===== config.mk =====
export PLATFORM = ihp-sg13g2
export DESIGN_NAME = mult_seq_unit
export DESIGN_NICKNAME = d
export VERILOG_FILES = /design/src/rtl/mult_seq_unit.sv
export SDC_FILE = /design/constraint.sdc
export NUM_CORES = 1
export LEC_CHECK = 0
export BUFFER_PORTS_ARGS = -buffer_cell sg13g2_buf_4
export CAP_MARGIN = 20
export CORE_MARGIN = 30
export CORE_UTILIZATION = 53
export CTS_CLUSTER_DIAMETER = 30
export DETAILED_ROUTE_END_ITERATION = 16
export MAX_ROUTING_LAYER = Metal4
export PLACE_DENSITY = 0.74
export SYNTH_ARGS = -nofsm -noshare
export SYNTH_HDL_FRONTEND = slang
export SYNTH_SLANG_ARGS = --single-unit

===== constraint.sdc =====
create_clock -name Clk -period 2.55 [get_ports Clk]
set_input_delay 0.1275 -clock Clk [delete_from_list [all_inputs] [get_ports Clk]]
set_output_delay 0.1275 -clock Clk [all_outputs]
set_load 0.01 [all_outputs]

===== src/rtl/mult_seq_unit.sv =====
// Sequential radix-2 shift-add WIDTHxWIDTH multiplier (MULT/MULTU) with Start/Busy/Done handshake.
// Optional early termination on an exhausted multiplier: define MULT_SEQ_EARLY_TERM_EN.
module mult_seq_unit #(
    parameter int WIDTH = 32
) (
    input  logic                       Clk,
    input  logic                       ResetN,
    input  logic                       Start,
    input  logic                       Signed,
    input  logic [WIDTH-1:0]           A,
    input  logic [WIDTH-1:0]           B,
    output logic                       Busy,
    output logic                       Done,
    output logic [WIDTH-1:0]           Hi,
    output logic [WIDTH-1:0]           Lo,
    output logic [2:0]                 Sel,
    output logic [$clog2(WIDTH)-1:0]   Count
);

    localparam int CW = $clog2(WIDTH);
    localparam logic [CW-1:0] CNT_LAST = CW'(WIDTH - 1);

    typedef enum logic [2:0] {
        S_IDLE  = 3'd0,
        S_LOAD  = 3'd1,
        S_ITER  = 3'd2,
        S_FIXUP = 3'd3,
        S_DONE  = 3'd4
    } state_t;

    state_t                 r_state;
    logic [WIDTH-1:0]       r_a;
    logic [WIDTH-1:0]       r_b;
    logic                   r_signed;
    logic                   r_neg;
    logic [WIDTH-1:0]       r_mcand;
    logic [WIDTH-1:0]       r_mplier;
    logic [WIDTH-1:0]       r_acc;

    logic [WIDTH-1:0]       w_addend;
    logic [WIDTH:0]         w_sum;
    logic [2*WIDTH-1:0]     w_prod;
    logic                   w_last;

    // Magnitude of a possibly signed operand; the most negative value maps onto itself,
    // which is its correct unsigned magnitude.
    function automatic logic [WIDTH-1:0] f_mag(input logic [WIDTH-1:0] v, input logic is_signed);
        logic signed [WIDTH-1:0] s;
        s = v;
        if (is_signed && s[WIDTH-1])
            return WIDTH'(-s);
        return v;
    endfunction

    function automatic logic [2*WIDTH-1:0] f_fix(input logic [2*WIDTH-1:0] p, input logic neg);
        logic [2*WIDTH-1:0] one;
        one = '0;
        one[0] = 1'b1;
        if (neg)
            return (~p) + one;
        return p;
    endfunction

    assign w_addend = r_mplier[0] ? r_mcand : '0;
    assign w_sum    = {1'b0, r_acc} + {1'b0, w_addend};
    assign w_prod   = {r_acc, r_mplier};
    assign w_last   = (Count == CNT_LAST);

`ifdef MULT_SEQ_EARLY_TERM_EN
    localparam logic [WIDTH-1:0] ALL_ONES = '1;
    logic [WIDTH-1:0]       w_mask;
    logic                   w_rem_zero;
    logic [CW:0]            w_shamt;
    logic [2*WIDTH-1:0]     w_early;

    // The low (WIDTH - Count) multiplier bits are the ones not yet consumed.
    assign w_mask     = ALL_ONES >> Count;
    assign w_rem_zero = ((r_mplier & w_mask) == '0);
    assign w_shamt    = (CW+1)'(WIDTH) - {1'b0, Count};
    assign w_early    = w_prod >> w_shamt;
`endif

    always_ff @(posedge Clk or negedge ResetN) begin
        if (!ResetN) begin
            r_state  <= S_IDLE;
            r_a      <= '0;
            r_b      <= '0;
            r_signed <= 1'b0;
            r_neg    <= 1'b0;
            r_mcand  <= '0;
            r_mplier <= '0;
            r_acc    <= '0;
            Busy     <= 1'b0;
            Done     <= 1'b0;
            Hi       <= '0;
            Lo       <= '0;
            Sel      <= 3'd0;
            Count    <= '0;
        end else begin
            case (r_state)
                S_IDLE: begin
                    if (Start) begin
                        r_a      <= A;
                        r_b      <= B;
                        r_signed <= Signed;
                        r_neg    <= Signed & (A[WIDTH-1] ^ B[WIDTH-1]);
                        Busy     <= 1'b1;
                        r_state  <= S_LOAD;
                        Sel      <= 3'd1;
                    end
                end
                S_LOAD: begin
                    r_mcand  <= f_mag(r_a, r_signed);
                    r_mplier <= f_mag(r_b, r_signed);
                    r_acc    <= '0;
                    Count    <= '0;
                    r_state  <= S_ITER;
                    Sel      <= 3'd2;
                end
                S_ITER: begin
`ifdef MULT_SEQ_EARLY_TERM_EN
                    if (w_rem_zero) begin
                        {r_acc, r_mplier} <= w_early;
                        r_state           <= S_FIXUP;
                        Sel               <= 3'd3;
                    end else
`endif
                    begin
                        // Conditional add into the upper half, then shift {carry, acc, mplier} right.
                        r_acc    <= w_sum[WIDTH:1];
                        r_mplier <= {w_sum[0], r_mplier[WIDTH-1:1]};
                        if (w_last) begin
                            r_state <= S_FIXUP;
                            Sel     <= 3'd3;
                        end else begin
                            Count <= Count + CW'(1);
                        end
                    end
                end
                S_FIXUP: begin
                    {Hi, Lo} <= f_fix(w_prod, r_neg);
                    Done     <= 1'b1;
                    r_state  <= S_DONE;
                    Sel      <= 3'd4;
                end
                S_DONE: begin
                    Done    <= 1'b0;
                    Busy    <= 1'b0;
                    r_state <= S_IDLE;
                    Sel     <= 3'd0;
                end
                default: begin
                    Done    <= 1'b0;
                    Busy    <= 1'b0;
                    r_state <= S_IDLE;
                    Sel     <= 3'd0;
                end
            endcase
        end
    end

endmodule


==> impl_summary.log, run 1 <==
INFO  metric worst_setup_path_end_kind = flop
INFO  metric clockBufferDepth = 3
INFO  metric rsz_0062_raised_after_global_routing = yes
INFO  metric drt_iter0_markers = 652
INFO  metric die-area = 77900 sq um
INFO  metric tapcell.inserted = 0
INFO  metric rrSetupSlack = 0.15 ns
INFO  metric worstSkewPairLatency = ~0.40 ns
INFO  metric clock_skew = roughly 0.016 ns
INFO  metric ir_worst_vdd = 23230 uV
INFO  metric synth_xor_area_frac = 0.1015
INFO  metric postSynthNetCount = 1701
INFO  metric synth_top_area_frac = 0.4544
INFO  metric min_path_type = input pin to asynchronous set/reset pin
INFO  metric post-route-worst-setup-slack = ~0.15 ns
INFO  metric grtUsageTotal = 0.1294
INFO  metric post-route-period-util = 0.9415
INFO  metric synth_simple_gate_area_share = 0.1885
INFO  metric clock_tree.root_cell = sg13g2_buf_8
INFO  metric detailedPlace.worstSlack = 0.02910 ns
INFO  metric timing.max_cap.violations = 0
INFO  metric critical_path_peak_fanout = 8
INFO  metric grt_first_pass_wirelength = 86200 um
INFO  metric path_class = flop to flop
INFO  metric highest_count_cells_in_the_layout_ignoring_fill_and_taps = 239 x sg13g2_o21ai_1, 236 x sg13g2_dfrbpq_1, 225 x sg13g2_nand2_1
INFO  metric syn-mean-instance-area = approximately 16 sq um
INFO  metric top_level_ports = ~140
INFO  metric cts.reportedPaths.clkPinSlew = 0.02 ns
INFO  metric clock.fmax = 416.5 MHz
INFO  metric h-tree-depth = 4
INFO  metric tns = 0 ns
INFO  metric mappedNetlistArea = about 25000 sq um
INFO  metric num_vias = 12560
INFO  metric synth.area.top_cells = sg13g2_dfrbpq_1 45%, sg13g2_o21ai_1 8.5%, sg13g2_nand2_1 6.4%
INFO  metric start_util = 0.5407
INFO  metric ys_types = 33
INFO  metric slew_viol_final = 0
INFO  metric globalRoute.totalOverflow = 0
INFO  metric placement_rows = 57
INFO  metric tritoncts_num_sinks = 236
INFO  metric cts_made_buffers = slightly below 80
INFO  metric wl_per_cell = 27.84 um
INFO  metric reg2reg_from = r_mplier[0]
INFO  metric synth_largest_area_cell = sg13g2_dfrbpq_1
INFO  metric static-leakage-power = 1180 nW
INFO  metric failed_checks = max-fanout violations
INFO  metric layout_commonest_cell = sg13g2_o21ai_1
INFO  metric area_growth_syn_to_layout = 30.24%
INFO  metric drt_drc_violations_left = 0
INFO  metric drv_fanout = 1
INFO  metric final-setup-viol-count = 0
INFO  metric synth-warning-count = 1
INFO  metric antenna_found_initial = 0
INFO  metric largest_family_of_logic_cells_by_synthesized_area = simple AND/OR/NAND/NOR gates
INFO  metric synth_seq_cells = 236
INFO  metric outcome = finished with violations
INFO  metric syn_inst = 1633
INFO  metric fp.dieH = 279.1 um
INFO  metric total_of_buffers_placed_on_input_and_output_ports = 141
INFO  metric cts_tree = done
INFO  metric compound_gate_portion_of_the_synthesized_area = 0.1467
INFO  metric core_region_area = roughly 47000 sq um
INFO  metric gp_congestion = 0.6580
INFO  metric pin_count_of_the_biggest_net_entering_global_routing = 17
INFO  metric antenna_cells_inserted = 0
INFO  metric drt_pre_antenna_iters = 5
INFO  metric layout.filler_cells = 2040
INFO  metric startpoint_type_of_the_worst_setup_path = flop
INFO  metric hold_viol_final = 0
INFO  metric reg2reg_depth = 14
INFO  metric postRouteAntennaNets = 0
INFO  metric drt-vias-per-instance = around 6.2
INFO  metric crit_required = between 2 and 3 ns
INFO  metric place.detailed.hpwl = 42130 um
INFO  metric synth.mux.area_fraction = 0.04992
INFO  metric final_net_count = just over 2000
INFO  metric finalWorstPathRequiredPeriod = 2.401 ns
INFO  metric wirelength_routed = 56020 um
INFO  metric first_global_vias = around 13000
INFO  metric timing.rr.end = r_acc[31]
INFO  metric drive_above_1_share = 0.1382
INFO  metric pwr_density_cell = 674.4 nW/um^2
INFO  metric synth_seq_area_share = 0.4544
INFO  metric actual_transition_at_the_worst_max_transition_pin = 0.4000 ns
INFO  metric floorplan.die.width = 279.1 um
INFO  metric slew_headroom = 0.8405
INFO  metric critical_path_arrival = around 2.7 ns
==> flip-flops by register name, summed over array words and instances (netlist names) <==
signal,count
r_acc,32
r_neg,1
r_b,32
r_state,3
Hi,32
Busy,1
r_a,32
r_signed,1
Done,1
r_mcand,32
Lo,32
Count,5
r_mplier,32
==> worst max path at each step <==
stage | slack [ns] | to | depth (start not counted) | startpoint
6_report | 0.15 | r_acc[31] | 14 | r_mplier[0]
5_1_grt | -0.03 | r_mcand[30] | 12 | r_a[1]
4_1_cts | 0.005 | r_mcand[30] | 12 | r_a[1]
3_5_place_dp | 0.03 | r_mcand[30] | 12 | r_a[1]
3_3_place_gp | 0.16 | r_mcand[30] | 12 | r_a[1]
2_1_floorplan | 0.26 | r_mcand[30] | 16 | r_a[0]
==> synthesized netlist by cell type <==
cell type and n:
sg13g2_a21o_1 12, sg13g2_a21oi_1 56, sg13g2_a221oi_1 16, sg13g2_a22oi_1 62, sg13g2_and2_1 28, sg13g2_and3_1 5
sg13g2_and4_1 7, sg13g2_and4_2 1, sg13g2_buf_1 137, sg13g2_buf_2 8, sg13g2_buf_4 3, sg13g2_buf_8 1
sg13g2_dfrbpq_1 236, sg13g2_inv_1 67, sg13g2_mux2_1 70, sg13g2_nand2_1 225, sg13g2_nand2_2 1, sg13g2_nand2b_1 23
sg13g2_nand3_1 37, sg13g2_nand3b_1 5, sg13g2_nand4_1 11, sg13g2_nor2_1 79, sg13g2_nor2b_1 12, sg13g2_nor3_1 24
sg13g2_nor3_2 1, sg13g2_nor4_1 11, sg13g2_nor4_2 8, sg13g2_o21ai_1 239, sg13g2_or2_1 39, sg13g2_or3_1 14
sg13g2_or4_1 17, sg13g2_xnor2_1 76, sg13g2_xor2_1 102
==> power breakdown <==
| group | internal [mW] | switching (mW) | total (mW) |
|---|---|---|---|
| combinational | 3.06 | 3.69 | 6.75 |
| sequential | 7.48 | 1.32 | 8.81 |
| clock | 5.06 | 1.73 | 6.79 |
==> per-layer routing <==
layer   vias up  GRT usage  wire (um)
Metal5        -          -          0
Metal4        0   0.002489       1739
Metal3      337     0.1686      28020
Metal2     5765     0.2070      26260
Metal1     6453          -          -
==> layout make-up <==
type	instances	area [sq um]	area share
Clock buffer	94	4003	0.1208
Clock inverter	29	221.4	0.006679
Inverter	67	364.7	0.01100
Multi-Input combinational cell	1181	12400	0.3740
Sequential cell	236	11560	0.3489
Timing Repair Buffer	405	4594	0.1386
==> critical path, cell delays in order (launching register included) <==
cell,delay [ns]
sg13g2_dfrbpq_1,0.18
sg13g2_buf_2,0.14
sg13g2_buf_4,0.15
sg13g2_buf_2,0.12
sg13g2_nand2_1,0.08
sg13g2_xor2_1,0.16
sg13g2_nor4_1,0.24
sg13g2_nand3_1,0.13
sg13g2_o21ai_1,0.19
sg13g2_o21ai_1,0.16
sg13g2_a221oi_1,0.27
sg13g2_nor4_1,0.14
sg13g2_o21ai_1,0.11
sg13g2_nand3_1,0.10
sg13g2_o21ai_1,0.10
==> kinds of logic after synthesis <==
logic type / count (synthesis)
AND/OR/NAND/NOR: 548
AO/OA/AOI/OAI: 385
flip-flops: 236
buffers and inverters: 216
XOR/XNOR: 178
multiplexers: 70
==> what timing repair did <==
action | CTS | global route
setup buffers | 0 | 7
hold buffers | 66 | 0
resized for setup | 0 | 3
pin swaps | 1 | 6
hold endpoints to repair | 67 | 0
endpoints found under the setup margin | 1 | 15
==> stage by stage <==
stage	util	cells	area (sq um)	power, mW	hold WS [ns]
floorplan	-	1633	25450	12.96	0.2245
global route	0.7043	2012	33140	23.42	0.1038
global placement	0.5900	1816	27760	15.12	0.2733
detailed placement	0.5900	1816	27760	15.32	0.2800
finish	0.7043	2012	33140	22.35	0.1181
CTS	0.7027	2005	33070	22.29	0.09822
No activity file was read; power rests on OpenSTA's default activity.
==> run 2, diff against run 1 <==
CORE_UTILIZATION = 50   (was 53)
PLACE_DENSITY = 0.7   (was 0.74)
==> impl_summary.log, run 2 (synthesis gave the netlist of run 1 again) <==
INFO  metric outcome = finished with violations
INFO  metric failed_checks = max-fanout violations
INFO  metric drv_fanout = 1 (unchanged)
INFO  metric total_of_buffers_placed_on_input_and_output_ports = 141 (unchanged)
INFO  metric power_frac_clock = 0.298 (-0.006)
INFO  metric fp.dieH = 285.6 um (+2.3%)
INFO  metric drt_pre_antenna_iters = 4 (-1)
INFO  metric grt_util_metal3 = 0.1675 (-0.001056)
INFO  metric globalRoute.totalOverflow = 0 (unchanged)
INFO  metric grtUsageTotal = 0.1234 (-0.006052)
INFO  metric top_usage_layer = Metal2
INFO  metric final-setup-viol-count = 0 (unchanged)
INFO  metric postLayoutCellArea = 33090 sq um (-0.16%)
INFO  metric finalWorstPathRequiredPeriod = 2.368 ns (-0.03292 ns)
INFO  metric first_global_vias = 12730 (+0.12%)
INFO  metric worst_setup_path_end_kind = flop
INFO  metric post-route-worst-setup-slack = 0.1821 ns (+0.03292 ns)
INFO  metric place.detailed.hpwl = 43760 um (+3.9%)
INFO  metric grt_util_metal4 = 0.001420 (-0.001069)
INFO  metric h-tree-depth = 4 (unchanged)
INFO  metric cts.reportedPaths.clkPinSlew = 0.02 ns (about the same)
INFO  metric antenna_found_initial = 0 (unchanged)
INFO  metric post-route-period-util = 0.9286 (-0.01291)
INFO  metric timing.critical_path.slowest_stage_cell = sg13g2_or4_1
INFO  metric placement_rows = 59 (+3.5%)
INFO  metric postRouteAntennaNets = 0 (unchanged)
INFO  metric antenna_cells_inserted = 0 (unchanged)
INFO  metric netSwitchingPower = 6.662 mW (-1.2%)
INFO  metric worstSkewPairLatency = 0.39 ns (about the same)
INFO  metric highest_count_cells_in_the_layout_ignoring_fill_and_taps = 239 x sg13g2_o21ai_1, 236 x sg13g2_dfrbpq_1, 225 x sg13g2_nand2_1
INFO  metric layout_commonest_cell = sg13g2_o21ai_1
INFO  metric hold_viol_final = 0 (unchanged)
INFO  metric cell_by_cell_listing_of_the_critical_path = or4_1 > nor4_2 > and4_1 > and4_1 > nand2_2 > or3_1 > or4_1 > nor3_2 > nand3b_1 > buf_4 > o21ai_1 > xor2_1 > o21ai_1
INFO  metric power.combinational.fraction = 0.306 (+0.004)
INFO  metric critical_path_peak_fanout = 6 (-2)
INFO  metric drt_drc_violations_left = 0 (unchanged)
INFO  metric critical_path_arrival = 2.63 ns (-0.03 ns)
INFO  metric top_level_ports = 142 (unchanged)
INFO  metric area_of_placed_instances = 27780 sq um (about the same)
INFO  metric drive_above_1_share = 0.1358 (-0.002393)
INFO  metric slew_viol_final = 0 (unchanged)
INFO  metric wirelength_routed = 56160 um (+0.25%)
INFO  metric start_util = 0.5068 (-0.03392)
INFO  metric drt_iter0_markers = 600 (-8.0%)
INFO  metric ir_worst_vdd = 30110 uV (+30%)
INFO  metric clock_skew = 0.01770 ns (+0.001485 ns)
INFO  metric final_net_count = 2044 (+0.34%)
INFO  metric slew_headroom = 0.8361 (-0.004415)
INFO  metric num_vias = 12420 (-1.1%)
INFO  metric pwr_density_cell = 668.7 nW/um^2 (-0.84%)
INFO  metric grt_util_metal2 = 0.1897 (-0.01728)
INFO  metric area_growth_syn_to_layout = 30.03%
INFO  metric actual_transition_at_the_worst_max_transition_pin = 0.4110 ns (+0.01107 ns)
INFO  metric power_frac_seq = 0.396 (+0.002)
INFO  metric tapcell.inserted = 0 (unchanged)
INFO  metric wl_per_cell = 27.83 um (about the same)
INFO  metric crit_required = 2.81 ns (about the same)
INFO  metric floorplan.die.width = 285.6 um (+2.3%)
INFO  metric drt-vias-per-instance = 6.154 (-1.4%)
INFO  metric min_path_type = flop to flop
INFO  metric path_class = flop to flop
INFO  metric cts_made_buffers = 77 (-1.3%)
INFO  metric slowest_delay = 0.25 ns (-0.02 ns)
INFO  metric gp_congestion = 0.6473 (-1.6%)
INFO  metric clockBufferDepth = 3 (unchanged)
INFO  metric cts_tree = done
INFO  metric detailedPlace.worstSlack = 0.07762 ns (+0.04852 ns)
INFO  metric clock_tree.root_cell = sg13g2_buf_8
INFO  metric switching_share = 0.3011 (-0.0007529)
INFO  metric core_region_area = 50210 sq um (+6.7%)
INFO  metric timing.max_cap.violations = 0 (unchanged)
INFO  metric static-leakage-power = 1369 nW (+16%)
INFO  metric p_int = 15.46 mW (-0.89%)
INFO  metric clock.fmax = 422.3 MHz (+1.4%)
INFO  metric startpoint_type_of_the_worst_setup_path = flop
INFO  metric pin_count_of_the_biggest_net_entering_global_routing = 17 (unchanged)
INFO  metric die-area = 81560 sq um (+4.7%)
INFO  metric tritoncts_num_sinks = 236 (unchanged)
INFO  metric grt_first_pass_wirelength = 86290 um (+0.11%)
run 2: changes by cell type in the layout (fill, tap and decap cells not counted), moves of 2 or more:
| cell | delta |
|---|---|
| sg13g2_inv_1 | +4 |
| sg13g2_buf_2 | +2 |
| sg13g2_inv_4 | -2 |
| sg13g2_buf_8 | -3 |
| sg13g2_buf_1 | +5 |
run 2: critical path: cells and delay by family (launching register included):
| kind | cells | cell delay [ns] |
|---|---|---|
| XOR/XNOR | 1 | 0.13 |
| AO/OA/AOI/OAI | 2 | 0.18 |
| AND/OR/NAND/NOR | 9 | 1.61 |
| buffers and inverters | 1 | 0.10 |
| flip-flops | 1 | 0.22 |
run 2: per-layer routing:
| layer | wire [um] | part of all wire |
|---|---|---|
| Metal5 | 0 | 0 |
| Metal4 | 1476 | 0.026 |
| Metal3 | 28830 | 0.51 |
| Metal2 | 25850 | 0.46 |
run 2: through the flow:
stage / instances / hold slack (ns) / total power [mW] / utilization / TNS [ns]
detailed placement: 1818 / 0.2782 / 15.40 / 0.5534 / 0
global placement: 1818 / 0.2760 / 15.22 / 0.5534 / 0
finish: 2018 / 0.2795 / 22.13 / 0.6590 / 0
floorplan: 1633 / 0.2245 / 12.96 / - / 0
CTS: 2006 / 0.2641 / 22.13 / 0.6570 / 0
global route: 2018 / 0.2428 / 23.26 / 0.6590 / -0.0005020
run 2: power groups by stage:
stage | sequential (mW) | combinational, mW | clock (mW)
5_1_grt | 8.96 | 7.48 | 6.82
3_5_place_dp | 8.79 | 6.61 | 0
4_1_cts | 8.77 | 6.73 | 6.63
2_1_floorplan | 8.18 | 4.78 | 0
3_3_place_gp | 8.73 | 6.49 | 0
6_report | 8.75 | 6.78 | 6.60
run 2: cell type report:
type	count	area, sq um
clock buffers	90	3886
clock inverters	31	221.4
fillers	2339	17120
inverters	67	364.7
multi-input cells	1181	12390
flip-flops and latches	236	11560
repair buffers	413	4665
run 2: worst paths after layout:
kind                             start  endpoint  slack [ns]  cells past startpoint
setup reg to reg           r_mplier[9]    Hi[31]        0.18                     13
hold / removal                   Hi[4]     Hi[4]        0.28                      2
max in group asynchronous       ResetN     Hi[0]        1.31                      6
hold reg to reg                  Hi[4]     Hi[4]        0.28                      2
setup / recovery           r_mplier[9]    Hi[31]        0.18                     13
min in group asynchronous       ResetN   r_a[14]        0.37                      2
run 2: what timing repair did:
action                                 4_1_cts  5_1_grt
pin swaps                                    1        9
setup endpoints to repair                    1       14
hold buffers                                67        0
endpoints found under the hold margin       69        0
gates resized for setup                      0        3
gates cloned                                 0        0
setup buffers                                0       12
